This design was run with modified .lib files in place of the original ASAP7 PDK's. Gate delays, capacitances and power were changed (see the excerpt below), so these are not the results of the original ASAP7. The PDK's .lef, .gds and wire RC files are unchanged.

==> src/rtl/sump_cmd_receiver.sv <==
// sump_cmd_receiver: oversampling UART receiver that frames SUMP short/long commands
module sump_cmd_receiver #(
  parameter int CLK_FREQ_HZ   = 100_000_000,
  parameter int BAUD_RATE     = 9600,
  parameter int OVERSAMPLE    = 16,
  parameter int PARITY        = 0,
  parameter int STOP_BITS     = 1,
  parameter int TIMEOUT_CHARS = 16
) (
  input  logic        system_clock,
  input  logic        ext_reset_n,
  input  logic        rx,
  output logic        byte_valid,
  output logic [7:0]  byte_data,
  output logic        cmd_valid,
  output logic [7:0]  cmd_opcode,
  output logic [31:0] cmd_data,
  output logic        cmd_long,
  output logic        cmd_busy,
  output logic        frame_err,
  output logic        parity_err,
  output logic        timeout_err
);
  localparam int DIV_RAW = (CLK_FREQ_HZ + BAUD_RATE * OVERSAMPLE / 2) / (BAUD_RATE * OVERSAMPLE);
  localparam int DIV     = DIV_RAW < 1 ? 1 : DIV_RAW;
  localparam int DW      = DIV > 1 ? $clog2(DIV) : 1;
  localparam int OW      = $clog2(OVERSAMPLE);
  localparam int TO_LIM  = TIMEOUT_CHARS * OVERSAMPLE * (10 + (PARITY != 0 ? 1 : 0) + STOP_BITS - 1);
  localparam int TW      = $clog2(TO_LIM + 1);
  localparam logic [TW-1:0] TO_MAX = TW'(TO_LIM);
  typedef enum logic [2:0] {R_IDLE, R_START, R_DATA, R_PARITY, R_STOP, R_BREAK} rx_state_t;
  typedef enum logic {A_IDLE, A_COLLECT} a_state_t;
  logic [1:0]    sync_q;
  logic [DW-1:0] div_q, div_d;
  rx_state_t     rx_state_q, rx_state_d;
  logic [OW-1:0] os_q, os_d;
  logic [2:0]    bit_q, bit_d;
  logic [7:0]    rsh_q, rsh_d;
  logic          perr_q, perr_d;
  logic          byte_valid_q, byte_valid_d, frame_err_q, frame_err_d, parity_err_q, parity_err_d;
  logic [7:0]    byte_data_q, byte_data_d;
  a_state_t      a_state_q, a_state_d;
  logic [1:0]    n_q, n_d;
  logic [7:0]    op_q, op_d;
  logic [23:0]   acc_q, acc_d;
  logic [TW-1:0] to_q, to_d;
  logic          cmd_valid_q, cmd_valid_d, cmd_long_q, cmd_long_d, cmd_busy_q, cmd_busy_d;
  logic          timeout_err_q, timeout_err_d;
  logic [7:0]    cmd_opcode_q, cmd_opcode_d;
  logic [31:0]   cmd_data_q, cmd_data_d;
  logic          rx_s, tick, samp, exp_par;
  assign rx_s    = sync_q[1];
  assign tick    = div_q == DW'(DIV - 1);
  assign div_d   = tick ? '0 : div_q + 1'b1;
  assign samp    = tick && os_q == (rx_state_q == R_START ? OW'(OVERSAMPLE / 2 - 1) : OW'(OVERSAMPLE - 1));
  assign exp_par = PARITY == 1 ? ~^rsh_q : ^rsh_q;
  always_comb begin
    rx_state_d   = rx_state_q;
    os_d         = rx_state_q == R_IDLE ? '0 : samp ? '0 : os_q + OW'(tick);
    bit_d        = bit_q;
    rsh_d        = rsh_q;
    perr_d       = perr_q;
    byte_valid_d = 1'b0;
    frame_err_d  = 1'b0;
    parity_err_d = 1'b0;
    byte_data_d  = byte_data_q;
    unique case (rx_state_q)
      R_IDLE: begin
        bit_d  = '0;
        perr_d = 1'b0;
        if (!rx_s) rx_state_d = R_START;
      end
      R_START: if (samp) rx_state_d = rx_s ? R_IDLE : R_DATA;
      R_DATA: if (samp) begin
        rsh_d = {rx_s, rsh_q[7:1]};
        bit_d = bit_q + 1'b1;
        if (bit_q == 3'd7) rx_state_d = PARITY != 0 ? R_PARITY : R_STOP;
      end
      R_PARITY: if (samp) begin
        perr_d     = rx_s != exp_par;
        rx_state_d = R_STOP;
      end
      R_STOP: if (samp) begin
        bit_d = bit_q + 1'b1;
        if (!rx_s) begin
          frame_err_d = 1'b1;
          rx_state_d  = R_BREAK;
        end else if (bit_q == 3'(STOP_BITS - 1)) begin
          rx_state_d   = R_IDLE;
          parity_err_d = perr_q;
          byte_valid_d = !perr_q;
          byte_data_d  = perr_q ? byte_data_q : rsh_q;
        end
      end
      R_BREAK: if (rx_s) rx_state_d = R_IDLE;
      default: rx_state_d = R_IDLE;
    endcase
  end
  always_comb begin
    a_state_d     = a_state_q;
    n_d           = n_q;
    op_d          = op_q;
    acc_d         = acc_q;
    to_d          = (byte_valid_q || a_state_q == A_IDLE) ? '0 : to_q + TW'(tick);
    cmd_valid_d   = 1'b0;
    cmd_opcode_d  = cmd_opcode_q;
    cmd_data_d    = cmd_data_q;
    cmd_long_d    = cmd_long_q;
    cmd_busy_d    = cmd_busy_q;
    timeout_err_d = 1'b0;
    if (a_state_q == A_IDLE) begin
      if (byte_valid_q && !byte_data_q[7]) begin
        cmd_valid_d  = 1'b1;
        cmd_opcode_d = byte_data_q;
        cmd_data_d   = '0;
        cmd_long_d   = 1'b0;
      end else if (byte_valid_q) begin
        op_d       = byte_data_q;
        n_d        = '0;
        cmd_busy_d = 1'b1;
        a_state_d  = A_COLLECT;
      end
    end else if (byte_valid_q) begin
      acc_d = {acc_q[15:0], byte_data_q};
      n_d   = n_q + 1'b1;
      if (n_q == 2'd3) begin
        cmd_valid_d  = 1'b1;
        cmd_opcode_d = op_q;
        cmd_data_d   = {acc_q, byte_data_q};
        cmd_long_d   = 1'b1;
        cmd_busy_d   = 1'b0;
        a_state_d    = A_IDLE;
      end
    end else if (frame_err_q || parity_err_q || to_q == TO_MAX) begin
      // a line error takes precedence over a timeout landing in the same cycle
      timeout_err_d = !(frame_err_q || parity_err_q);
      cmd_busy_d    = 1'b0;
      a_state_d     = A_IDLE;
    end
  end
  always_ff @(posedge system_clock) begin
    if (!ext_reset_n) begin
      sync_q        <= 2'b11;
      div_q         <= '0;
      rx_state_q    <= R_IDLE;
      os_q          <= '0;
      bit_q         <= '0;
      rsh_q         <= '0;
      perr_q        <= 1'b0;
      byte_valid_q  <= 1'b0;
      byte_data_q   <= '0;
      frame_err_q   <= 1'b0;
      parity_err_q  <= 1'b0;
      a_state_q     <= A_IDLE;
      n_q           <= '0;
      op_q          <= '0;
      acc_q         <= '0;
      to_q          <= '0;
      cmd_valid_q   <= 1'b0;
      cmd_opcode_q  <= '0;
      cmd_data_q    <= '0;
      cmd_long_q    <= 1'b0;
      cmd_busy_q    <= 1'b0;
      timeout_err_q <= 1'b0;
    end else begin
      sync_q        <= {sync_q[0], rx};
      div_q         <= div_d;
      rx_state_q    <= rx_state_d;
      os_q          <= os_d;
      bit_q         <= bit_d;
      rsh_q         <= rsh_d;
      perr_q        <= perr_d;
      byte_valid_q  <= byte_valid_d;
      byte_data_q   <= byte_data_d;
      frame_err_q   <= frame_err_d;
      parity_err_q  <= parity_err_d;
      a_state_q     <= a_state_d;
      n_q           <= n_d;
      op_q          <= op_d;
      acc_q         <= acc_d;
      to_q          <= to_d;
      cmd_valid_q   <= cmd_valid_d;
      cmd_opcode_q  <= cmd_opcode_d;
      cmd_data_q    <= cmd_data_d;
      cmd_long_q    <= cmd_long_d;
      cmd_busy_q    <= cmd_busy_d;
      timeout_err_q <= timeout_err_d;
    end
  end
  assign byte_valid  = byte_valid_q;
  assign byte_data   = byte_data_q;
  assign cmd_valid   = cmd_valid_q;
  assign cmd_opcode  = cmd_opcode_q;
  assign cmd_data    = cmd_data_q;
  assign cmd_long    = cmd_long_q;
  assign cmd_busy    = cmd_busy_q;
  assign frame_err   = frame_err_q;
  assign parity_err  = parity_err_q;
  assign timeout_err = timeout_err_q;
endmodule
==> config.mk <==
export PLATFORM = asap7
export DESIGN_NAME = sump_cmd_receiver
export DESIGN_NICKNAME = d
export VERILOG_FILES = /design/src/rtl/sump_cmd_receiver.sv
export SDC_FILE = /design/constraint.sdc
export NUM_CORES = 1
export LEC_CHECK = 0
export ABC_CLOCK_PERIOD_IN_PS = 582
export BUFFER_PORTS_ARGS = -buffer_cell BUFx4_ASAP7_75t_R
export CAP_MARGIN = 0
export CORE_ASPECT_RATIO = 1.25
export CORE_MARGIN = 1
export CORE_UTILIZATION = 43
export CORNER = TC
export CTS_CLUSTER_SIZE = 16
export DETAILED_ROUTE_END_ITERATION = 8
export SKIP_CTS_REPAIR_TIMING = 1
export SLEW_MARGIN = 40
export SYNTH_ARGS = -nofsm -noshare
export SYNTH_HDL_FRONTEND = slang
export SYNTH_SLANG_ARGS = --single-unit
export TC_NLDM_LIB_FILES = /design/modified/asap7sc7p5t_AO_RVT_TT_nldm_211120.lib /design/modified/asap7sc7p5t_INVBUF_RVT_TT_nldm_220122.lib /design/modified/asap7sc7p5t_OA_RVT_TT_nldm_211120.lib /design/modified/asap7sc7p5t_SIMPLE_RVT_TT_nldm_211120.lib /design/modified/asap7sc7p5t_SEQ_RVT_TT_nldm_220123.lib
==> constraint.sdc <==
# times in ps, capacitances in fF
create_clock -name system_clock -period 582 [get_ports system_clock]
set_input_delay 29.1 -clock system_clock [delete_from_list [all_inputs] [get_ports system_clock]]
set_output_delay 29.1 -clock system_clock [all_outputs]
set_load 2 [all_outputs]
==> asap7_excerpts/config.mk <==
# Some lines of asap7/config.mk
# A value set with ?= is a default, which the design's own settings replace.
export DONT_USE_CELLS          = *x1p*_ASAP7* *xp*_ASAP7*
export DONT_USE_CELLS          += SDF* ICG*
export MIN_ROUTING_LAYER       ?= M2
export MIN_CLK_ROUTING_LAYER   ?= M4
export MAX_ROUTING_LAYER       ?= M7
==> asap7_excerpts/tech.lef <==
# Some lines of asap7/lef/asap7_tech_1x_201209.lef
LAYER M2
  TYPE ROUTING ;
  DIRECTION HORIZONTAL ;
  WIDTH 0.018 ;
  PITCH 0.045 0.036 ;
END M2
LAYER M3
  TYPE ROUTING ;
  DIRECTION VERTICAL ;
  PITCH 0.036 ;
  WIDTH 0.018 ;
END M3
LAYER M4
  TYPE ROUTING ;
  DIRECTION HORIZONTAL ;
  PITCH 0.048 ;
  WIDTH 0.024 ;
END M4
LAYER M5
  TYPE ROUTING ;
  DIRECTION VERTICAL ;
  PITCH 0.048 ;
  WIDTH 0.024 ;
END M5
LAYER M6
  TYPE ROUTING ;
  DIRECTION HORIZONTAL ;
  PITCH 0.064 ;
  WIDTH 0.032 ;
END M6
LAYER M7
  TYPE ROUTING ;
  DIRECTION VERTICAL ;
  PITCH 0.064 ;
  WIDTH 0.032 ;
  TYPE ROUTING ;
  DIRECTION VERTICAL ;
END M7
# Some lines of asap7/lef/asap7sc7p5t_28_R_1x_220121a.lef
SITE asap7sc7p5t
  CLASS CORE ;
  SIZE 0.054 BY 0.270 ;
END asap7sc7p5t
==> asap7_excerpts/setRC.tcl <==
# Some lines of asap7/setRC.tcl
# Resistance in kohm and capacitance in fF, per um of wire. Final timing uses extracted values instead.
set_layer_rc -layer M2 -resistance 4.62311E-02 -capacitance 1.84542E-01
set_layer_rc -layer M3 -resistance 3.63251E-02 -capacitance 1.53955E-01
set_layer_rc -layer M4 -resistance 2.03083E-02 -capacitance 1.89434E-01
set_layer_rc -layer M5 -resistance 1.93005E-02 -capacitance 1.71593E-01
set_layer_rc -layer M6 -resistance 1.18619E-02 -capacitance 1.76146E-01
set_layer_rc -layer M7 -resistance 1.25311E-02 -capacitance 1.47030E-01
set_wire_rc -signal -resistance 3.23151E-02 -capacitance 1.73323E-01
set_wire_rc -clock -resistance 5.13971E-02 -capacitance 1.44549E-01
==> asap7_excerpts/modified/cells.lib <==
/* Modified .lib (not the original ASAP7 values) */
/* An excerpt, not the whole library; the values are the modified ones that the flow read. Cells:
   for some kinds of gate, the type with the most total area after synthesis of run 1. Some cells of
   the worst setup path after layout of run 1 are included. Some of that path's arcs have their
   delay table, with only the index points near the path's slews and loads. Of an arc's conditions,
   only those that set its delay on the path are kept. Further tables are examples, with their first
   few index points only. Units and nominal conditions, the same in each file, are given once. Other
   cells, attributes and tables are omitted. */
/* /design/modified/asap7sc7p5t_AO_RVT_TT_nldm_211120.lib (modified) */
library (asap7sc7p5t_AO_RVT_TT_nldm_211120) {
  delay_model : table_lookup;
  capacitive_load_unit (1,ff);
  leakage_power_unit : "1pW";
  time_unit : "1ps";
  voltage_unit : "1V";
  nom_voltage : 0.7;
  lu_table_template (delay_template_7x7_x1) {
    variable_1 : input_net_transition;
    variable_2 : total_output_net_capacitance;
  }
  cell (AO21x1_ASAP7_75t_R) {
    area : 0.08748;
    leakage_power () {
      value : 94.6397;
    }
    pin (Y) {
      direction : output;
      function : "(A1 * A2) + (B)";
      timing () {
        related_pin : "A1";
        timing_sense : positive_unate;
        timing_type : combinational;
        cell_rise (delay_template_7x7_x1) {
          index_1 ("5, 10");
          index_2 ("0.72, 1.44");
          values ( \
            "23.3916, 27.9828", \
            "24.9459, 29.5349" \
          );
        }
      }
    }
    pin (A1) {
      direction : input;
      capacitance : 0.622748;
    }
    pin (A2) {
      direction : input;
      capacitance : 0.638422;
    }
    pin (B) {
      direction : input;
      capacitance : 0.639225;
    }
  }
}
/* /design/modified/asap7sc7p5t_INVBUF_RVT_TT_nldm_220122.lib (modified) */
library (asap7sc7p5t_INVBUF_RVT_TT_nldm_211120) {
  lu_table_template (delay_template_7x7_x1) {
    variable_1 : input_net_transition;
    variable_2 : total_output_net_capacitance;
  }
  cell (BUFx2_ASAP7_75t_R) {
    area : 0.0729;
    leakage_power () {
      value : 115.962;
    }
    pin (Y) {
      direction : output;
      function : "A";
      timing () {
        related_pin : "A";
        timing_sense : positive_unate;
        timing_type : combinational;
        cell_rise (delay_template_7x7_x1) {
          index_1 ("5, 10, 20");
          index_2 ("1.44, 2.88, 5.76");
          values ( \
            "27.0798, 32.3816, 41.9356", \
            "29.9224, 35.1128, 44.8418", \
            "35.0882, 40.3137, 49.8255" \
          );
        }
      }
    }
    pin (A) {
      direction : input;
      capacitance : 0.625106;
    }
  }
  cell (INVx1_ASAP7_75t_R) {
    area : 0.04374;
    leakage_power () {
      value : 52.6936;
    }
    pin (Y) {
      direction : output;
      function : "!A";
    }
    pin (A) {
      direction : input;
      capacitance : 0.762511;
    }
  }
  cell (INVx3_ASAP7_75t_R) {
    area : 0.0729;
    pin (Y) {
      direction : output;
      function : "!A";
      timing () {
        related_pin : "A";
        timing_sense : negative_unate;
        timing_type : combinational;
        cell_rise (delay_template_7x7_x1) {
          index_1 ("40, 80");
          index_2 ("2.88, 5.76");
          values ( \
            "30.4068, 41.3038", \
            "41.1123, 56.0876" \
          );
        }
      }
    }
    pin (A) {
      direction : input;
      capacitance : 2.17324;
    }
  }
}
/* /design/modified/asap7sc7p5t_OA_RVT_TT_nldm_211120.lib (modified) */
library (asap7sc7p5t_OA_RVT_TT_nldm_211120) {
  lu_table_template (delay_template_7x7_x1) {
    variable_1 : input_net_transition;
    variable_2 : total_output_net_capacitance;
  }
  power_lut_template (power_template_7x7_x1) {
    variable_1 : input_transition_time;
    variable_2 : total_output_net_capacitance;
  }
  cell (OA211x2_ASAP7_75t_R) {
    area : 0.11664;
    leakage_power () {
      value : 131.51;
    }
    pin (Y) {
      direction : output;
      function : "(A1 * B * C) + (A2 * B * C)";
      timing () {
        related_pin : "B";
        timing_sense : positive_unate;
        timing_type : combinational;
        when : "(A1 * !A2 * C)";
        cell_rise (delay_template_7x7_x1) {
          index_1 ("20, 40");
          index_2 ("1.44, 2.88, 5.76");
          values ( \
            "29.9404, 33.9976, 40.7749", \
            "34.5697, 38.5521, 45.368" \
          );
        }
      }
      internal_power () {
        related_pin : "C";
        when : "(!A1 * A2 * B)";
        rise_power (power_template_7x7_x1) {
          index_1 ("5, 10, 20");
          index_2 ("1.44, 2.88, 5.76");
          values ( \
            "0.182451, 0.188444, 0.196101", \
            "0.18054, 0.186668, 0.194851", \
            "0.179179, 0.184837, 0.192528" \
          );
        }
      }
    }
    pin (A1) {
      direction : input;
      capacitance : 0.541782;
    }
    pin (A2) {
      direction : input;
      capacitance : 0.573768;
    }
    pin (B) {
      direction : input;
      capacitance : 0.437131;
    }
    pin (C) {
      direction : input;
      capacitance : 0.448944;
    }
  }
}
/* /design/modified/asap7sc7p5t_SIMPLE_RVT_TT_nldm_211120.lib (modified) */
library (asap7sc7p5t_SIMPLE_RVT_TT_nldm_211120) {
  lu_table_template (delay_template_7x7_x1) {
    variable_1 : input_net_transition;
    variable_2 : total_output_net_capacitance;
  }
  power_lut_template (power_template_7x7_x1) {
    variable_1 : input_transition_time;
    variable_2 : total_output_net_capacitance;
  }
  cell (AND2x2_ASAP7_75t_R) {
    area : 0.08748;
    leakage_power () {
      value : 196.22;
    }
    pin (Y) {
      direction : output;
      function : "(A * B)";
    }
    pin (A) {
      direction : input;
      capacitance : 0.628324;
    }
    pin (B) {
      direction : input;
      capacitance : 0.684219;
    }
  }
  cell (AND3x1_ASAP7_75t_R) {
    area : 0.08748;
    pin (Y) {
      direction : output;
      function : "(A * B * C)";
      timing () {
        related_pin : "B";
        timing_sense : positive_unate;
        timing_type : combinational;
        cell_rise (delay_template_7x7_x1) {
          index_1 ("20, 40, 80, 160");
          index_2 ("1.44, 2.88");
          values ( \
            "37.2987, 45.2886", \
            "42.2851, 50.3968", \
            "49.5551, 57.8191", \
            "59.7059, 68.105" \
          );
        }
      }
    }
    pin (A) {
      direction : input;
      capacitance : 0.766682;
    }
    pin (B) {
      direction : input;
      capacitance : 0.71892;
    }
    pin (C) {
      direction : input;
      capacitance : 0.717977;
    }
  }
  cell (NAND2x1_ASAP7_75t_R) {
    area : 0.08748;
    leakage_power () {
      value : 117.694;
    }
    pin (Y) {
      direction : output;
      function : "(!A) + (!B)";
      timing () {
        related_pin : "B";
        timing_sense : negative_unate;
        timing_type : combinational;
        cell_rise (delay_template_7x7_x1) {
          index_1 ("40, 80, 160, 320");
          index_2 ("0.72, 1.44");
          values ( \
            "22.3976, 28.3655", \
            "30.4324, 38.6776", \
            "42.2052, 53.2872", \
            "59.8772, 74.3007" \
          );
        }
      }
      internal_power () {
        related_pin : "B";
        rise_power (power_template_7x7_x1) {
          index_1 ("5, 10, 20");
          index_2 ("0.72, 1.44");
          values ( \
            "0.174506, 0.181447", \
            "0.16764, 0.173079", \
            "0.160849, 0.164987" \
          );
        }
      }
    }
    pin (A) {
      direction : input;
      capacitance : 1.16842;
    }
    pin (B) {
      direction : input;
      capacitance : 1.16859;
    }
  }
  cell (NOR2x1_ASAP7_75t_R) {
    area : 0.08748;
    leakage_power () {
      value : 73.8565;
    }
    pin (Y) {
      direction : output;
      function : "(!A * !B)";
      timing () {
        related_pin : "A";
        timing_sense : negative_unate;
        timing_type : combinational;
        cell_rise (delay_template_7x7_x1) {
          index_1 ("5, 10, 20");
          index_2 ("0.72, 1.44");
          values ( \
            "14.1491, 18.4264", \
            "16.4414, 20.7524", \
            "20.0809, 24.8779" \
          );
        }
      }
    }
    pin (A) {
      direction : input;
      capacitance : 1.29175;
    }
    pin (B) {
      direction : input;
      capacitance : 1.31216;
    }
  }
  cell (OR3x1_ASAP7_75t_R) {
    area : 0.08748;
    leakage_power () {
      value : 123.483;
    }
    pin (Y) {
      direction : output;
      function : "(A) + (B) + (C)";
    }
    pin (A) {
      direction : input;
      capacitance : 0.875433;
    }
    pin (B) {
      direction : input;
      capacitance : 0.818532;
    }
    pin (C) {
      direction : input;
      capacitance : 0.818955;
    }
  }
  cell (OR5x1_ASAP7_75t_R) {
    area : 0.11664;
    pin (Y) {
      direction : output;
      function : "(A) + (B) + (C) + (D) + (E)";
      timing () {
        related_pin : "D";
        timing_sense : positive_unate;
        timing_type : combinational;
        cell_fall (delay_template_7x7_x1) {
          index_1 ("40, 80");
          index_2 ("11.52, 23.04");
          values ( \
            "103.262, 144.458", \
            "109.668, 150.915" \
          );
        }
      }
    }
    pin (A) {
      direction : input;
      capacitance : 0.764658;
    }
    pin (B) {
      direction : input;
      capacitance : 0.695107;
    }
    pin (C) {
      direction : input;
      capacitance : 0.692649;
    }
    pin (D) {
      direction : input;
      capacitance : 0.693581;
    }
    pin (E) {
      direction : input;
      capacitance : 0.748797;
    }
  }
  cell (XNOR2x2_ASAP7_75t_R) {
    area : 0.16038;
    leakage_power () {
      value : 286.21;
    }
    pin (Y) {
      direction : output;
      function : "(A * B) + (!A * !B)";
    }
    pin (A) {
      direction : input;
      capacitance : 1.32281;
    }
    pin (B) {
      direction : input;
      capacitance : 1.27887;
    }
  }
  cell (XOR2x2_ASAP7_75t_R) {
    area : 0.16038;
    pin (Y) {
      direction : output;
      function : "(A * !B) + (!A * B)";
      timing () {
        related_pin : "B";
        timing_sense : negative_unate;
        timing_type : combinational;
        when : "A";
        cell_fall (delay_template_7x7_x1) {
          index_1 ("20, 40");
          index_2 ("5.76, 11.52, 23.04");
          values ( \
            "61.6749, 77.2379, 107.735", \
            "67.063, 82.6198, 113.073" \
          );
        }
      }
    }
    pin (A) {
      direction : input;
      capacitance : 1.25234;
    }
    pin (B) {
      direction : input;
      capacitance : 1.32196;
    }
  }
}
/* /design/modified/asap7sc7p5t_SEQ_RVT_TT_nldm_220123.lib (modified) */
library (asap7sc7p5t_SEQ_RVT_TT_nldm_220123) {
  lu_table_template (delay_template_7x7) {
    variable_1 : input_net_transition;
    variable_2 : total_output_net_capacitance;
  }
  power_lut_template (passive_power_template_7x1) {
    variable_1 : input_transition_time;
  }
  cell (DFFHQNx1_ASAP7_75t_R) {
    area : 0.2916;
    leakage_power () {
      value : 236.629;
    }
    pin (QN) {
      direction : output;
      function : "IQN";
      timing () {
        related_pin : "CLK";
        timing_sense : non_unate;
        timing_type : rising_edge;
        cell_fall (delay_template_7x7) {
          index_1 ("10, 20, 40");
          index_2 ("5.76, 11.52");
          values ( \
            "94.3116, 120.92", \
            "98.5355, 125.153", \
            "105.798, 132.435" \
          );
        }
      }
    }
    pin (CLK) {
      direction : input;
      capacitance : 0.688367;
      internal_power () {
        when : "(!D * !QN)";
        fall_power (passive_power_template_7x1) {
          index_1 ("5, 10, 20");
          values ( \
            "0.677128, 0.673078, 0.666117" \
          );
        }
      }
    }
    pin (D) {
      direction : input;
      capacitance : 0.810292;
    }
    ff (IQN,IQNN) {
      clocked_on : "CLK";
      next_state : "!D";
    }
  }
}
The following results are with the modified .lib, not the original.
# Word level (Yosys, flattened, before mapping)
# Cells that the tools add are included.
# word_totals
regBits	133
latch_bits	0
ram_bits	0
rom_bits	0
in_bits	3
out_inout_bits	55
word_cells	139
mem_count	0
# classes
n_addsub	5
n_mul	0
n_div	0
order_cmp	0
eq_ne	24
n_shift	0
n_mux	49
n_bitwise	5
n_reduce_logical	34
# op_table
operator	n
32-bit two-way mux	4
8-bit two-way mux	4
3-bit two-way mux	10
1-bit two-way mux	22
2-bit inequality test (second input constant)	9
3-bit case mux with 6 select lines	1
12-bit by 1-bit adder with 12-bit output	1
12-bit == test (second input constant)	1
3-bit AND reduction	4
2-bit nonzero test	6
10-bit by 1-bit adder with 10-bit output (second input constant)	1
10-bit == test (second input constant)	1
2-bit two-way mux	5
5-bit AND reduction	2
3-bit == test (second input constant)	3
2-bit AND reduction	4
8-bit AND reduction	1
8-bit parity	1
3-bit by 2-bit == test with 1-bit output (second input constant)	2
3-bit zero test	2
3-bit case mux with 2 select lines	1
2-bit OR reduction	3
1-bit NOT	5
4-bit by 1-bit adder with 4-bit output	1
17 further kinds	23

# Depth between registers and ports, before layout
# Gate-level depths: netlist of run 1.
# depth
word_depth	6
depth_mapped	9
ltp_nobuf	6

# Least setup slack after synthesis of run 1
# No wires, ideal clock.
# synth_timing
path_type	register to register
start	reg rx_state_q[0]
end	reg rsh_q[6]
setup_ps	26.3
arrival_ps	429.6
required_time_ps	555.7
path_slack_ps	126.1
path_stages_with_launch	9
path_buffers	2
synth_period_minus_slack_ps	455.9
cell_sequence	DFFHQNx1 INVx3 AND3x1 XOR2x2 OR5x1 BUFx6f BUFx12f NAND2x1 OA211x2
# synth_between
elab_chain_cells	5
word_cells_on_any_way	6
classes_between	3 x eq/ne; 1 x mux; 2 x reduce/logical
# synth_lines
element	line	source
from (decl)	35	rx_state_t rx_state_q, rx_state_d;
from (signal assigned)	168	rx_state_q <= rx_state_d;
3-bit by 1-bit == test with 1-bit output	55	assign samp = tick && os_q == (rx_state_q == R_START ? OW'(OVERSAMPLE / 2 - 1) : OW'(OVERSAMPLE - 1));
4-bit two-way mux	55	
4-bit == test	55	
1-bit logical AND	55	
2-bit AND reduction (no line) *	n/a	
to (signal assigned)	171	rsh_q <= rsh_d;
to (decl)	38	logic [7:0] rsh_q, rsh_d;
# Mark *: on every way between the ends. The rest lies on a longest branch, timed or not.
# A chain may end at the register's enable or synchronous reset.

# Worst setup path in the final report of run 1
# layout_timing
start	reg rx_state_q[0]
end	reg rsh_q[4]
# The elaborated chain is that of the path after synthesis.

# Use of the excerpt's cells after synthesis of run 1
# synth_cells_by_type
lib_cell	n	total_area_um2
DFFHQNx1	133	38.783
NAND2x1	79	6.911
OA211x2	56	6.532
AND2x2	54	4.724
INVx1	100	4.374
AND3x1	29	2.537
BUFx2	33	2.406
OR3x1	22	1.925
XNOR2x2	11	1.764
XOR2x2	8	1.283
AO21x1	13	1.137
OR5x1	5	0.583
NOR2x1	5	0.437
INVx3	2	0.146
types not in the excerpt (15)	90	11.110
all cells	640	84.651

# Slew, load and delay along the final worst setup path of run 1
# Loads are pin plus wire capacitance. Wire resistance can move a delay away from a plain table lookup.
# layout_path_start
path_type	register to register
launch_clock_arrival_ps	150.4
# layout_arcs
lib_cell	pins	edge_in_out	wire_delay_in_ps	in_slew_ps	output_load_fF	arc_delay_ps	t_out_ps
DFFHQNx1	CLK->QN	rise->fall	0.0	27.9	5.90	101.9	252.3
INVx3	A->Y	fall->rise	0.4	71.4	5.04	49.2	301.9
AND3x1	B->Y	rise->rise	0.3	59.0	2.36	50.9	353.1
XOR2x2	B->Y	rise->fall	0.2	35.2	6.41	67.4	420.7
OR5x1	D->Y	fall->fall	0.3	48.0	15.76	117.6	538.7
NAND2x1	B->Y	fall->rise	4.6	135.6	0.56	36.4	579.7
OA211x2	B->Y	rise->rise	0.0	38.9	0.87	32.7	612.5
# layout_path_end
arrival_ps	612.5
required_time_ps	713.2
path_slack_ps	100.6

The following results are with the modified .lib, not the original.
==> results of run 1 <==
## area by class of cell
type	instances	area [um2]	share of cell area
repair buffers	74	7.61	0.0780
well taps	114	3.32	0.0341
inverters	102	4.52	0.0463
clock buffers	26	5.38	0.0551
flip-flops and latches	133	38.8	0.397
multi-input cells	364	37.9	0.388
clock inverters	2	0.146	0.00149
## path summary, 6_finish.rpt
check                                    from  slack [ps]       endpoint
worst max register to register  rx_state_q[0]         101       rsh_q[4]
worst min-delay path              ext_reset_n          24  rx_state_q[0]
worst min register to register      sync_q[0]          63      sync_q[1]
worst max-delay path            rx_state_q[0]         101       rsh_q[4]
## cell usage in the layout, fill, tap and decap left out
| cell type | instances |
|---|---|
| AND3x1 | 29 |
| INVx3 | 4 |
| BUFx10 | 18 |
| BUFx24 | 3 |
| OR4x1 | 6 |
| OR5x1 | 5 |
| OA211x2 | 56 |
| AND2x2 | 54 |
| AND5x1 | 1 |
| OR3x2 | 1 |
| NAND2x1 | 79 |
| BUFx3 | 8 |
| OAI22x1 | 34 |
| AND4x1 | 10 |
| BUFx2 | 7 |
| NOR2x1 | 5 |
| OAI21x1 | 8 |
| AOI21x1 | 7 |
| XOR2x2 | 8 |
| NOR3x1 | 1 |
| BUFx6f | 6 |
| INVx1 | 100 |
| OR2x2 | 9 |
| AO32x1 | 1 |
| AO21x1 | 13 |
| OR3x1 | 22 |
| BUFx4 | 58 |
| DFFHQNx1 | 133 |
| OA21x2 | 4 |
| XNOR2x2 | 11 |
## flip-flops by register name (all words and copies together), names as in the netlist, 2 cells and up
register    cells
bit_q           3
acc_q          24
os_q            4
cmd_opcode      8
byte_data       8
to_q           12
sync_q          2
rx_state_q      3
op_q            8
cmd_data       32
n_q             2
div_q          10
rsh_q           8
## worst register-to-register path, stage by stage, from the launching register on
cell and delay (ps):
DFFHQNx1 102, INVx3 50, AND3x1 51, XOR2x2 68, OR5x1 118, NAND2x1 41, OA211x2 33
## kinds of logic after synthesis
logic type	synth area share
compound gates	0.176
xor+xnor	0.0360
buf+inv	0.0946
flops	0.458
simple gates	0.235
## metrics by stage
step           hold slack [ps]   util  instance area [um2]
6_report                  24.0  0.509                 97.6
5_1_grt                   20.2  0.509                 97.6
4_1_cts                  -86.5  0.504                 96.7
3_5_place_dp              64.6  0.475                 91.2
3_3_place_gp              64.5  0.474                 91.0
2_1_floorplan             39.1      -                 84.7
## where the power goes
group | total (W) | internal, W | leakage [nW] | switching (W)
clock network | 0.000329 | 0.000197 | 7.04 | 0.000132
logic | 0.0000368 | 0.0000157 | 67.7 | 0.0000211
registers | 0.000324 | 0.000320 | 30.0 | 0.00000382
total | 0.000689 | 0.000532 | 105 | 0.000157
## layer usage
| layer | GRT usage | vias to the layer above | share of wire |
|---|---|---|---|
| M6 | 0 | 0 | 0 |
| M4 | 0.0259 | 45 | 0.062 |
| M1 | - | 2206 | - |
| M7 | 0 | - | 0 |
| M5 | 0.0200 | 0 | 0.020 |
| M3 | 0.142 | 159 | 0.50 |
| M2 | 0.156 | 2861 | 0.42 |
==> metrics.md, run 1 <==
| Metric | Value |
|---|---|
| Worst path cell trace | INVx3 -> AND3x1 -> XOR2x2 -> OR5x1 -> NAND2x1 -> OA211x2 |
| R2R depth | 6 |
| LEAKAGE | ~100 nW |
| Synthesized area | roughly 85 um2 |
| Count leader, synth | DFFHQNx1 |
| Critical path class | register to register |
| Synthesis-to-finish area growth | 15.3% |
| Fillers | 985 |
| Clock Sinks | 133 |
| DR WL/cell | roughly 1.8 um |
| M4 wire len | ~89 um |
| Setup WS post-layout | approximately 100 ps |
| Crit end category | register |
| Worst path arrival time | about 600 ps |
| Critical path's largest stage delay | approximately 120 ps |
| Delay-heaviest family, CP | simple AND/OR/NAND/NOR gates |
| Post-DP HPWL | a little over 1 mm |
| Critical Path RT | around 700 ps |
| Fraction of layout cells with a size suffix above 1 | 0.352 |
| Die W | roughly 15 um |
| TNS Setup | 0 ps |
| PD cells | 7060 nW/um2 |
| IO buf count | between 50 and 60 |
| Total GRT Usage | 0.0706 |
| Die span in y | roughly 18 um |
| Gpl congestion | roughly 0.53 |
| First-pass GRT wire length | between 2 and 2.5 mm |
| Post-synth top area cell | DFFHQNx1 |
| Critical path's slowest cell | OR5x1 |
| WP buf/inv | 1 |
| Root Driver | BUFx4 |
| Syn_area_per_cell | approximately 0.13 um2 |
| Vias/cell | 6.47 |
| M2 wire length | roughly 590 um |
| Final Setup Violations | 0 |
| Worst-Margin Slew | roughly 180 ps |
| Largest fanout on the critical path | 16 |
| Max VDD drop | around 3 mV |
| Routed WL | approximately 1.4 mm |
| Cell count along the critical path | 6 |
| Core ar. | between 150 and 200 um2 |
| Max Buffers Root-to-Sink | 2 |
| Placement Rows | 57 |
| Vias | 5,271 |
| WL M3 | a little over 700 um |
| Vias in the first global route | around 5,000 |
| Synth unique cells | 29 |
| Fin. Hold Viols | 0 |
| Pre-CTS setup slack | between 100 and 150 ps |
| CTS clk-pin slew, worst paths | 28 ps |
| Clock Latency Late Sink | between 150 and 200 ps |
| H-tree Lvls | 4 |
| Min-Delay Path Depth | 5 |
| Async SR Flop Fraction | 0 |
| Tightest Hold Check Type | input pin to register |
| CTS tree | built |
| Yosys reg bits | between 100 and 150 |
| Placed Cells | 778 |
| Num CTS Buffers | 17 |
| Synth Net Count | 643 |
| Max-slew violation count | 0 |
| Slew HR | 0.425 |
| Post-synthesis sequential area ratio | 0.458 |
| CP Launch Type | register |
| F_max | 2.08 GHz |
| Power, Total | between 0.0006 and 0.0007 W |
| Initial Utilization | 0.441 |
| RSZ-0062 raised after global routing | false |
| Post-Layout Cell Count | around 820 |
| Minimum clock period after layout | between 400 and 500 ps |
| Period utilization | 0.827 |
| Status | finished clean |
| Die area | between 200 and 300 um2 |
| Final #Nets | between 600 and 700 |
| Most frequent cells after synthesis | DFFHQNx1 (133), INVx1 (100), NAND2x1 (79), OA211x2 (56), AND2x2 (54) |
| Detailed Route Iter0 Violations | 113 |
| Largest net degree at the start of global routing | 51 |
| Top-level I/O count | between 50 and 60 |
| Yosys top cell area share | 0.458 |
| Drt drc | 0 |
| Max-cap viol count | 0 |
| Drt first pass iters | 4 |
| Synth area leaders | DFFHQNx1 (46%), NAND2x1 (8.2%), OA211x2 (7.7%) |
| Main flop type after synthesis | DFFHQNx1 |
| Cells after Synth | 640 |
| Grt total ovfl | 0 |
| Clk_skew | about 8.3 ps |
| Antenna-violating nets left | 0 |
| YS warnings | 1 |
| ANT cells | 0 |
Note: power is estimated with default switching activity, not from simulation.
==> run 2: changes to the inputs <==
ABC_AREA = 1   (was not set)
ABC_CLOCK_PERIOD_IN_PS = 480   (was 582)
clock period = 480 ps   (was 582 ps; I/O delays follow)
The following results are with the modified .lib, not the original.
==> run 2 against run 1 <==
Net effect: non-clock buffer count up 16; largest cell class is now multi-input gates; first-iteration DRC count down 12%; clock skew up 0.97 ps; die area up 8.0%; routed wire length up 16%; count of clock-buffer cells in the layout down 2; setup slack worse by 78 ps; final area up 12%; final cell count up 15%; register-to-register slack worse by 78 ps; critical endpoint is now rsh_q[3].
==> metrics.md, run 2 <==
| Metric | Value |
|---|---|
| Period utilization | 0.953 (was 0.827) |
| Count leader, synth | DFFHQNx1 (unchanged) |
| Drt drc | 0 (unchanged) |
| IO buf count | 57 (unchanged) |
| Synthesized area | 92.4 um2 (was 84.7 um2) |
| CTS clk-pin slew, worst paths | 32 ps (was 28 ps) |
| Fin area | 109 um2 (was 97.6 um2) |
| Post-synthesis adder-cell area fraction | 0 (unchanged) |
| Routed WL | 1.65 mm (was 1.43 mm) |
| Async SR Flop Fraction | 0 (unchanged) |
| Cells after Synth | 734 (was 640) |
| Synth area leaders | DFFHQNx1 (42%), OA21x2 (9.6%), INVx1 (5.7%) (was DFFHQNx1 (46%), NAND2x1 (8.2%), OA211x2 (7.7%)) |
| Final #Nets | 806 (was 695) |
| Max-slew violation count | 0 (unchanged) |
| Final Setup Violations | 0 (unchanged) |
| Max-cap viol count | 0 (unchanged) |
| F_max | 2.19 GHz (was 2.08 GHz) |
| PD cells | 8250 nW/um2 (was 7060 nW/um2) |
| Most frequent cells after synthesis | DFFHQNx1 (133), INVx1 (121), OA21x2 (87), AND2x2 (59), NOR2x1 (36) (was DFFHQNx1 (133), INVx1 (100), NAND2x1 (79), OA211x2 (56), AND2x2 (54)) |
| Antenna-violating nets left | 0 (unchanged) |
| Post-synthesis sequential area ratio | 0.420 (was 0.458) |
| First-pass GRT wire length | 2.69 mm (was 2.40 mm) |
| Most frequent cells in the layout | DFFHQNx1 (131), INVx1 (119), OA21x2 (87) (was DFFHQNx1 (133), INVx1 (100), NAND2x1 (79)) |
| Drt first pass iters | 3 (was 4) |
| Seq pwr share | 0.433 (was 0.470) |
| TNS Setup | 0 ps (unchanged) |
| Largest fanout on the critical path | 16 (unchanged) |
| Largest net degree at the start of global routing | 96 (was 51) |
| Status | finished clean (unchanged) |
| Post-synthesis compound-gate area fraction | 0.237 (was 0.176) |
| Synthesis-to-finish area growth | 18.3% (was 15.3%) |
| Fraction of layout cells with a size suffix above 1 | 0.393 (was 0.352) |
| Grt total ovfl | 0 (unchanged) |
| H-tree Lvls | 4 (unchanged) |
| Critical path class | register to register (unchanged) |
| Root Driver | BUFx4 (unchanged) |
| Slew HR | 0.527 (was 0.425) |
| CP Launch Type | register (unchanged) |
| XOR/XNOR Fraction of Synth Area | 0.0156 (was 0.0360) |
| Max VDD drop | 2.71 mV (was 3.09 mV) |
| Pre-CTS setup slack | 11.9 ps (was 108 ps) |
| Top-level I/O count | 58 (unchanged) |
| Critical Path RT | 611 ps (was 713 ps) |
| Worst-Margin Slew | 151 ps (was 184 ps) |
| Vias/cell | 6.58 (was 6.47) |
| Clk_skew | 9.25 ps (was 8.28 ps) |
| RSZ-0062 raised after global routing | false (unchanged) |
| Setup WS post-layout | 22.5 ps (was 101 ps) |
| Most common cell after layout, fill and taps aside | DFFHQNx1 (unchanged) |
| Vias | 6,157 (was 5,271) |
| Num CTS Buffers | 17 (unchanged) |
| Sw Ratio | 0.246 (was 0.227) |
| Clock Latency Late Sink | 152 ps (was 150 ps) |
| Clock Sinks | 133 (unchanged) |
| YS warnings | 1 (unchanged) |
| Post-DP HPWL | 1.20 mm (was 1.02 mm) |
| DR WL/cell | 1.76 um (was 1.75 um) |
| Yosys top cell area share | 0.420 (was 0.458) |
| Worst path arrival time | 588 ps (was 613 ps) |
| Comb power frac | 0.047 (was 0.053) |
| P_sw | 0.000222 W (was 0.000157 W) |
| Placement Rows | 60 (was 57) |
| ANT cells | 0 (unchanged) |
| Synth unique cells | 38 (was 29) |
| Crit end category | register (unchanged) |
| Synth Net Count | 737 (was 643) |
| Minimum clock period after layout | 457 ps (was 481 ps) |
| LEAKAGE | 115 nW (was 105 nW) |
| Max reg flops | 32 (unchanged) |
| Vias in the first global route | 5,738 (was 5,117) |
| Max Buffers Root-to-Sink | 2 (unchanged) |
| Fin util | 0.517 (was 0.509) |
| Syn_area_per_cell | 0.126 um2 (was 0.132 um2) |
| Die span in y | 18.4 um (was 17.7 um) |
| Main flop type after synthesis | DFFHQNx1 (unchanged) |
| Clk pwr share | 0.521 (was 0.477) |
| P_int | 0.000680 W (was 0.000532 W) |
| Post-synth top area cell | DFFHQNx1 (unchanged) |
| Largest family of logic cells by synthesized area | compound AO/OA/AOI/OAI gates (was simple AND/OR/NAND/NOR gates) |
| Yosys reg bits | 133 (unchanged) |
| Die W | 15.1 um (was 14.5 um) |
| Die area | 278 um2 (was 257 um2) |
| Simple-gate share of the synthesized area | 0.228 (was 0.235) |
| Fin. Hold Viols | 0 (unchanged) |
| Tightest Hold Check Type | input pin to register (unchanged) |
| Gpl congestion | 0.544 (was 0.528) |
| Core ar. | 212 um2 (was 192 um2) |
| CTS tree | built (unchanged) |
| Dpl cell area | 101 um2 (was 91.2 um2) |
| Total GRT Usage | 0.0736 (was 0.0706) |
| Initial Utilization | 0.437 (was 0.441) |
| Detailed Route Iter0 Violations | 100 (was 113) |
run 2: changes by cell type in the layout (fill, tap and decap cells not counted), sizes merged, moves of 14 or more:
cell / before / now
INV: 104 / 135
OA211: 56 / 1
AOI21: 7 / 21
NOR2: 5 / 49
OA21: 4 / 87
OAI22: 34 / 2
OAI21: 8 / 34
AO32: 1 / 33
BUF: 100 / 114
NAND2: 79 / 28
run 2: power by group through the flow:
stage / registers (W) / logic (W) / clock network (W)
2_1_floorplan: 0.000407 / 0.0000359 / 0
3_3_place_gp: 0.000407 / 0.0000396 / 0
3_5_place_dp: 0.000408 / 0.0000398 / 0
4_1_cts: 0.000390 / 0.0000399 / 0.000474
5_1_grt: 0.000390 / 0.0000439 / 0.000485
6_report: 0.000390 / 0.0000421 / 0.000470
run 2: layout make-up:
type	instances	area, um2
Sequential cell	133	38.8
Timing Repair Buffer	90	9.30
Inverter	130	5.96
Fill cell	1063	102
Clock inverter	8	1.55
Clock buffer	24	5.85
Tap cell	120	3.50
Multi-Input combinational cell	431	44.4
run 2: path summary, 6_finish.rpt:
| path | start | endpoint | slack [ps] | cells past startpoint |
|---|---|---|---|---|
| max | rx_state_q[2] | rsh_q[3] | 23 | 7 |
| max reg2reg | rx_state_q[2] | rsh_q[3] | 23 | 7 |
| min | rx | sync_q[0] | 28 | 6 |
| min reg2reg | sync_q[0] | sync_q[1] | 63 | 1 |
run 2: worst max-delay path: stages, from the launching register on:
cell,delay (ps)
DFFHQNx2,119
NAND3x2,53
NOR2x2,36
NOR2x2,41
INVx6,35
OR3x2,78
AND2x2,52
NOR2x2,17
run 2: kinds of logic (layout without fill, tap and decap cells):
family,count (synthesis),count (layout)
compound gates,202,202
xor+xnor,9,9
buf+inv,170,252
flops,133,133
simple gates,220,220
run 2: stage by stage:
stage | hold slack [ps] | total power [W] | cells
2_1_floorplan | 34.6 | 0.000443 | 734
3_3_place_gp | 63.7 | 0.000447 | 893
3_5_place_dp | 63.9 | 0.000447 | 895
4_1_cts | -94.6 | 0.000904 | 927
5_1_grt | 21.5 | 0.000919 | 936
6_report | 28.1 | 0.000902 | 936
run 2: metal layers:
layer | GRT usage | wire [um] | share of wire
M6 | 0 | 0 | 0
M2 | 0.156 | 661 | 0.40
M4 | 0.0197 | 79 | 0.048
M3 | 0.158 | 867 | 0.52
M7 | 0 | 0 | 0
M5 | 0.0234 | 43 | 0.026
==> run 3: changes to the inputs <==
CTS_CLUSTER_SIZE = not set   (was 16)
MAX_ROUTING_LAYER = M5   (was not set)
The following results are with the modified .lib, not the original.
==> run 3 against run 2 <==
Net effect: final area is 0.80% lower; power down 4.6%; via count decreased by 0.49%; clock skew is 1.3 ps higher; utilization is 0.41 points lower; combinational power grew 1%; die area is the same; highest routed layer unchanged; final cell count shrank 0.21%; routed wire length grew 0.12%; non-clock buffer count fell by 2; clock power shrank 9.1%; count of clock-buffer cells in the layout decreased by 2.
==> metrics.md, run 3 (synthesis results as in run 2) <==
| Metric | Value |
|---|---|
| Worst-Margin Slew | 147 ps (was 151 ps) |
| Detailed Route Iter0 Violations | 120 (was 100) |
| Clk_skew | 10.5 ps (was 9.25 ps) |
| F_max | 2.18 GHz (was 2.19 GHz) |
| Drt first pass iters | 4 (was 3) |
| Slew HR | 0.539 (was 0.527) |
| Core ar. | 212 um2 (unchanged) |
| Top-level I/O count | 58 (unchanged) |
| Final #Nets | 804 (was 806) |
| Die area | 278 um2 (unchanged) |
| Period utilization | 0.955 (was 0.953) |
| PD cells | 7930 nW/um2 (was 8250 nW/um2) |
| Max reg flops | 32 (unchanged) |
| Minimum clock period after layout | 458 ps (was 457 ps) |
| Vias | 6,127 (was 6,157) |
| H-tree Lvls | 4 (unchanged) |
| Clock Sinks | 133 (unchanged) |
| Max-slew violation count | 0 (unchanged) |
| Critical Path RT | 612 ps (was 611 ps) |
| Antenna-violating nets left | 0 (unchanged) |
| Placement Rows | 60 (unchanged) |
| Status | finished clean (unchanged) |
| Fraction of layout cells with a size suffix above 1 | 0.392 (was 0.393) |
| Fin. Hold Viols | 0 (unchanged) |
| RSZ-0062 raised after global routing | false (unchanged) |
| Die W | 15.1 um (unchanged) |
| Routed WL | 1.65 mm (about the same) |
| Root Driver | BUFx4 (unchanged) |
| Most frequent cells in the layout | DFFHQNx1 (131), INVx1 (119), OA21x2 (87) (unchanged) |
| TNS Setup | 0 ps (unchanged) |
| Most common cell after layout, fill and taps aside | DFFHQNx1 (unchanged) |
| Max Buffers Root-to-Sink | 2 (unchanged) |
| Num CTS Buffers | 17 (unchanged) |
| CP Launch Type | register (unchanged) |
| Comb power frac | 0.049 (was 0.047) |
| Gpl congestion | 0.577 (was 0.544) |
| Max-cap viol count | 0 (unchanged) |
| Placed Cells | 895 (unchanged) |
| Critical path class | register to register (unchanged) |
| Clock Latency Late Sink | 153 ps (was 152 ps) |
| Post-Layout Cell Count | 934 (was 936) |
| Largest fanout on the critical path | 16 (unchanged) |
| DR WL/cell | 1.77 um (was 1.76 um) |
| LEAKAGE | 114 nW (was 115 nW) |
| Initial Utilization | 0.437 (unchanged) |
| Sw Ratio | 0.260 (was 0.246) |
| CTS tree | built (unchanged) |
| Grt total ovfl | 0 (unchanged) |
| Worst path arrival time | 591 ps (was 588 ps) |
| Seq pwr share | 0.454 (was 0.433) |
| Die span in y | 18.4 um (unchanged) |
| Vias in the first global route | 5,785 (was 5,738) |
| Largest net degree at the start of global routing | 96 (unchanged) |
| Drt drc | 0 (unchanged) |
| IO buf count | 57 (unchanged) |
| Vias/cell | 6.56 (was 6.58) |
| P_int | 0.000637 W (was 0.000680 W) |
| Total GRT Usage | 0.0969 (was 0.0736) |
| Fillers | 1,103 (was 1,063) |
| Synthesis-to-finish area growth | 17.4% (was 18.3%) |
| P_sw | 0.000223 W (was 0.000222 W) |
| CTS clk-pin slew, worst paths | 31 ps (was 32 ps) |
| Max VDD drop | 2.49 mV (was 2.71 mV) |
| Setup WS post-layout | 21.8 ps (was 22.5 ps) |
| ANT cells | 0 (unchanged) |
| Final Setup Violations | 0 (unchanged) |
| Post-DP HPWL | 1.21 mm (was 1.20 mm) |
| Clk pwr share | 0.497 (was 0.521) |
| Pre-CTS setup slack | 10.7 ps (was 11.9 ps) |
| First-pass GRT wire length | 2.71 mm (was 2.69 mm) |
| Crit end category | register (unchanged) |
| Tightest Hold Check Type | input pin to register (unchanged) |
[run 3: cell count changes in the layout (fill, tap and decap cells not counted), sizes merged]
cell,before,now
BUF,114,110
INV,135,138
CKINVDC,3,2
[run 3: layer usage]
layer / track usage / up-vias / wire [um]
M4: 0.0208 / 43 / 83
M2: 0.154 / 3332 / 646
M7: - / - / 0
M3: 0.165 / 211 / 891
M5: 0.0189 / 0 / 33
M6: - / 0 / 0
M1: - / 2541 / -
[run 3: worst max-delay path: stages (launching register included)]
cell	delay (ps)
DFFHQNx2	119
NAND3x2	52
NOR2x2	36
NOR2x2	41
INVx6	35
OR3x2	78
AND2x2	53
NOR2x2	17
[run 3: worst paths after layout]
path         cells past startpoint         to           from  slack, ps
min                              5    to_q[3]    ext_reset_n          4
min reg2reg                      1  sync_q[1]      sync_q[0]         63
max                              7   rsh_q[3]  rx_state_q[2]         22
max reg2reg                      7   rsh_q[3]  rx_state_q[2]         22
[run 3: metrics by stage]
stage | hold WS [ps] | utilization | power [W] | instance area [um2]
3_5_place_dp | 63.9 | 0.476 | 0.000447 | 101
4_1_cts | -94.2 | 0.506 | 0.000861 | 107
5_1_grt | 0.667 | 0.512 | 0.000877 | 108
3_3_place_gp | 63.7 | 0.475 | 0.000447 | 101
6_report | 3.82 | 0.512 | 0.000860 | 108
2_1_floorplan | 34.6 | - | 0.000443 | 92.4
[run 3: power groups by stage]
stage	Clock, W	Combinational (W)	Sequential [W]
floorplan	0	0.0000359	0.000407
global placement	0	0.0000396	0.000407
detailed placement	0	0.0000398	0.000408
CTS	0.000431	0.0000399	0.000390
global route	0.000443	0.0000443	0.000390
finish	0.000427	0.0000425	0.000390
[run 3: final cells by class]
cell class,count,area [um2],share of cell area
inverter,130,5.96,0.0550
clock buffer,22,4.86,0.0448
sequential,133,38.8,0.358
clock inverter,10,1.57,0.0145
timing repair buffer,88,9.39,0.0865
tap,120,3.50,0.0323
multi-input combinational,431,44.4,0.409
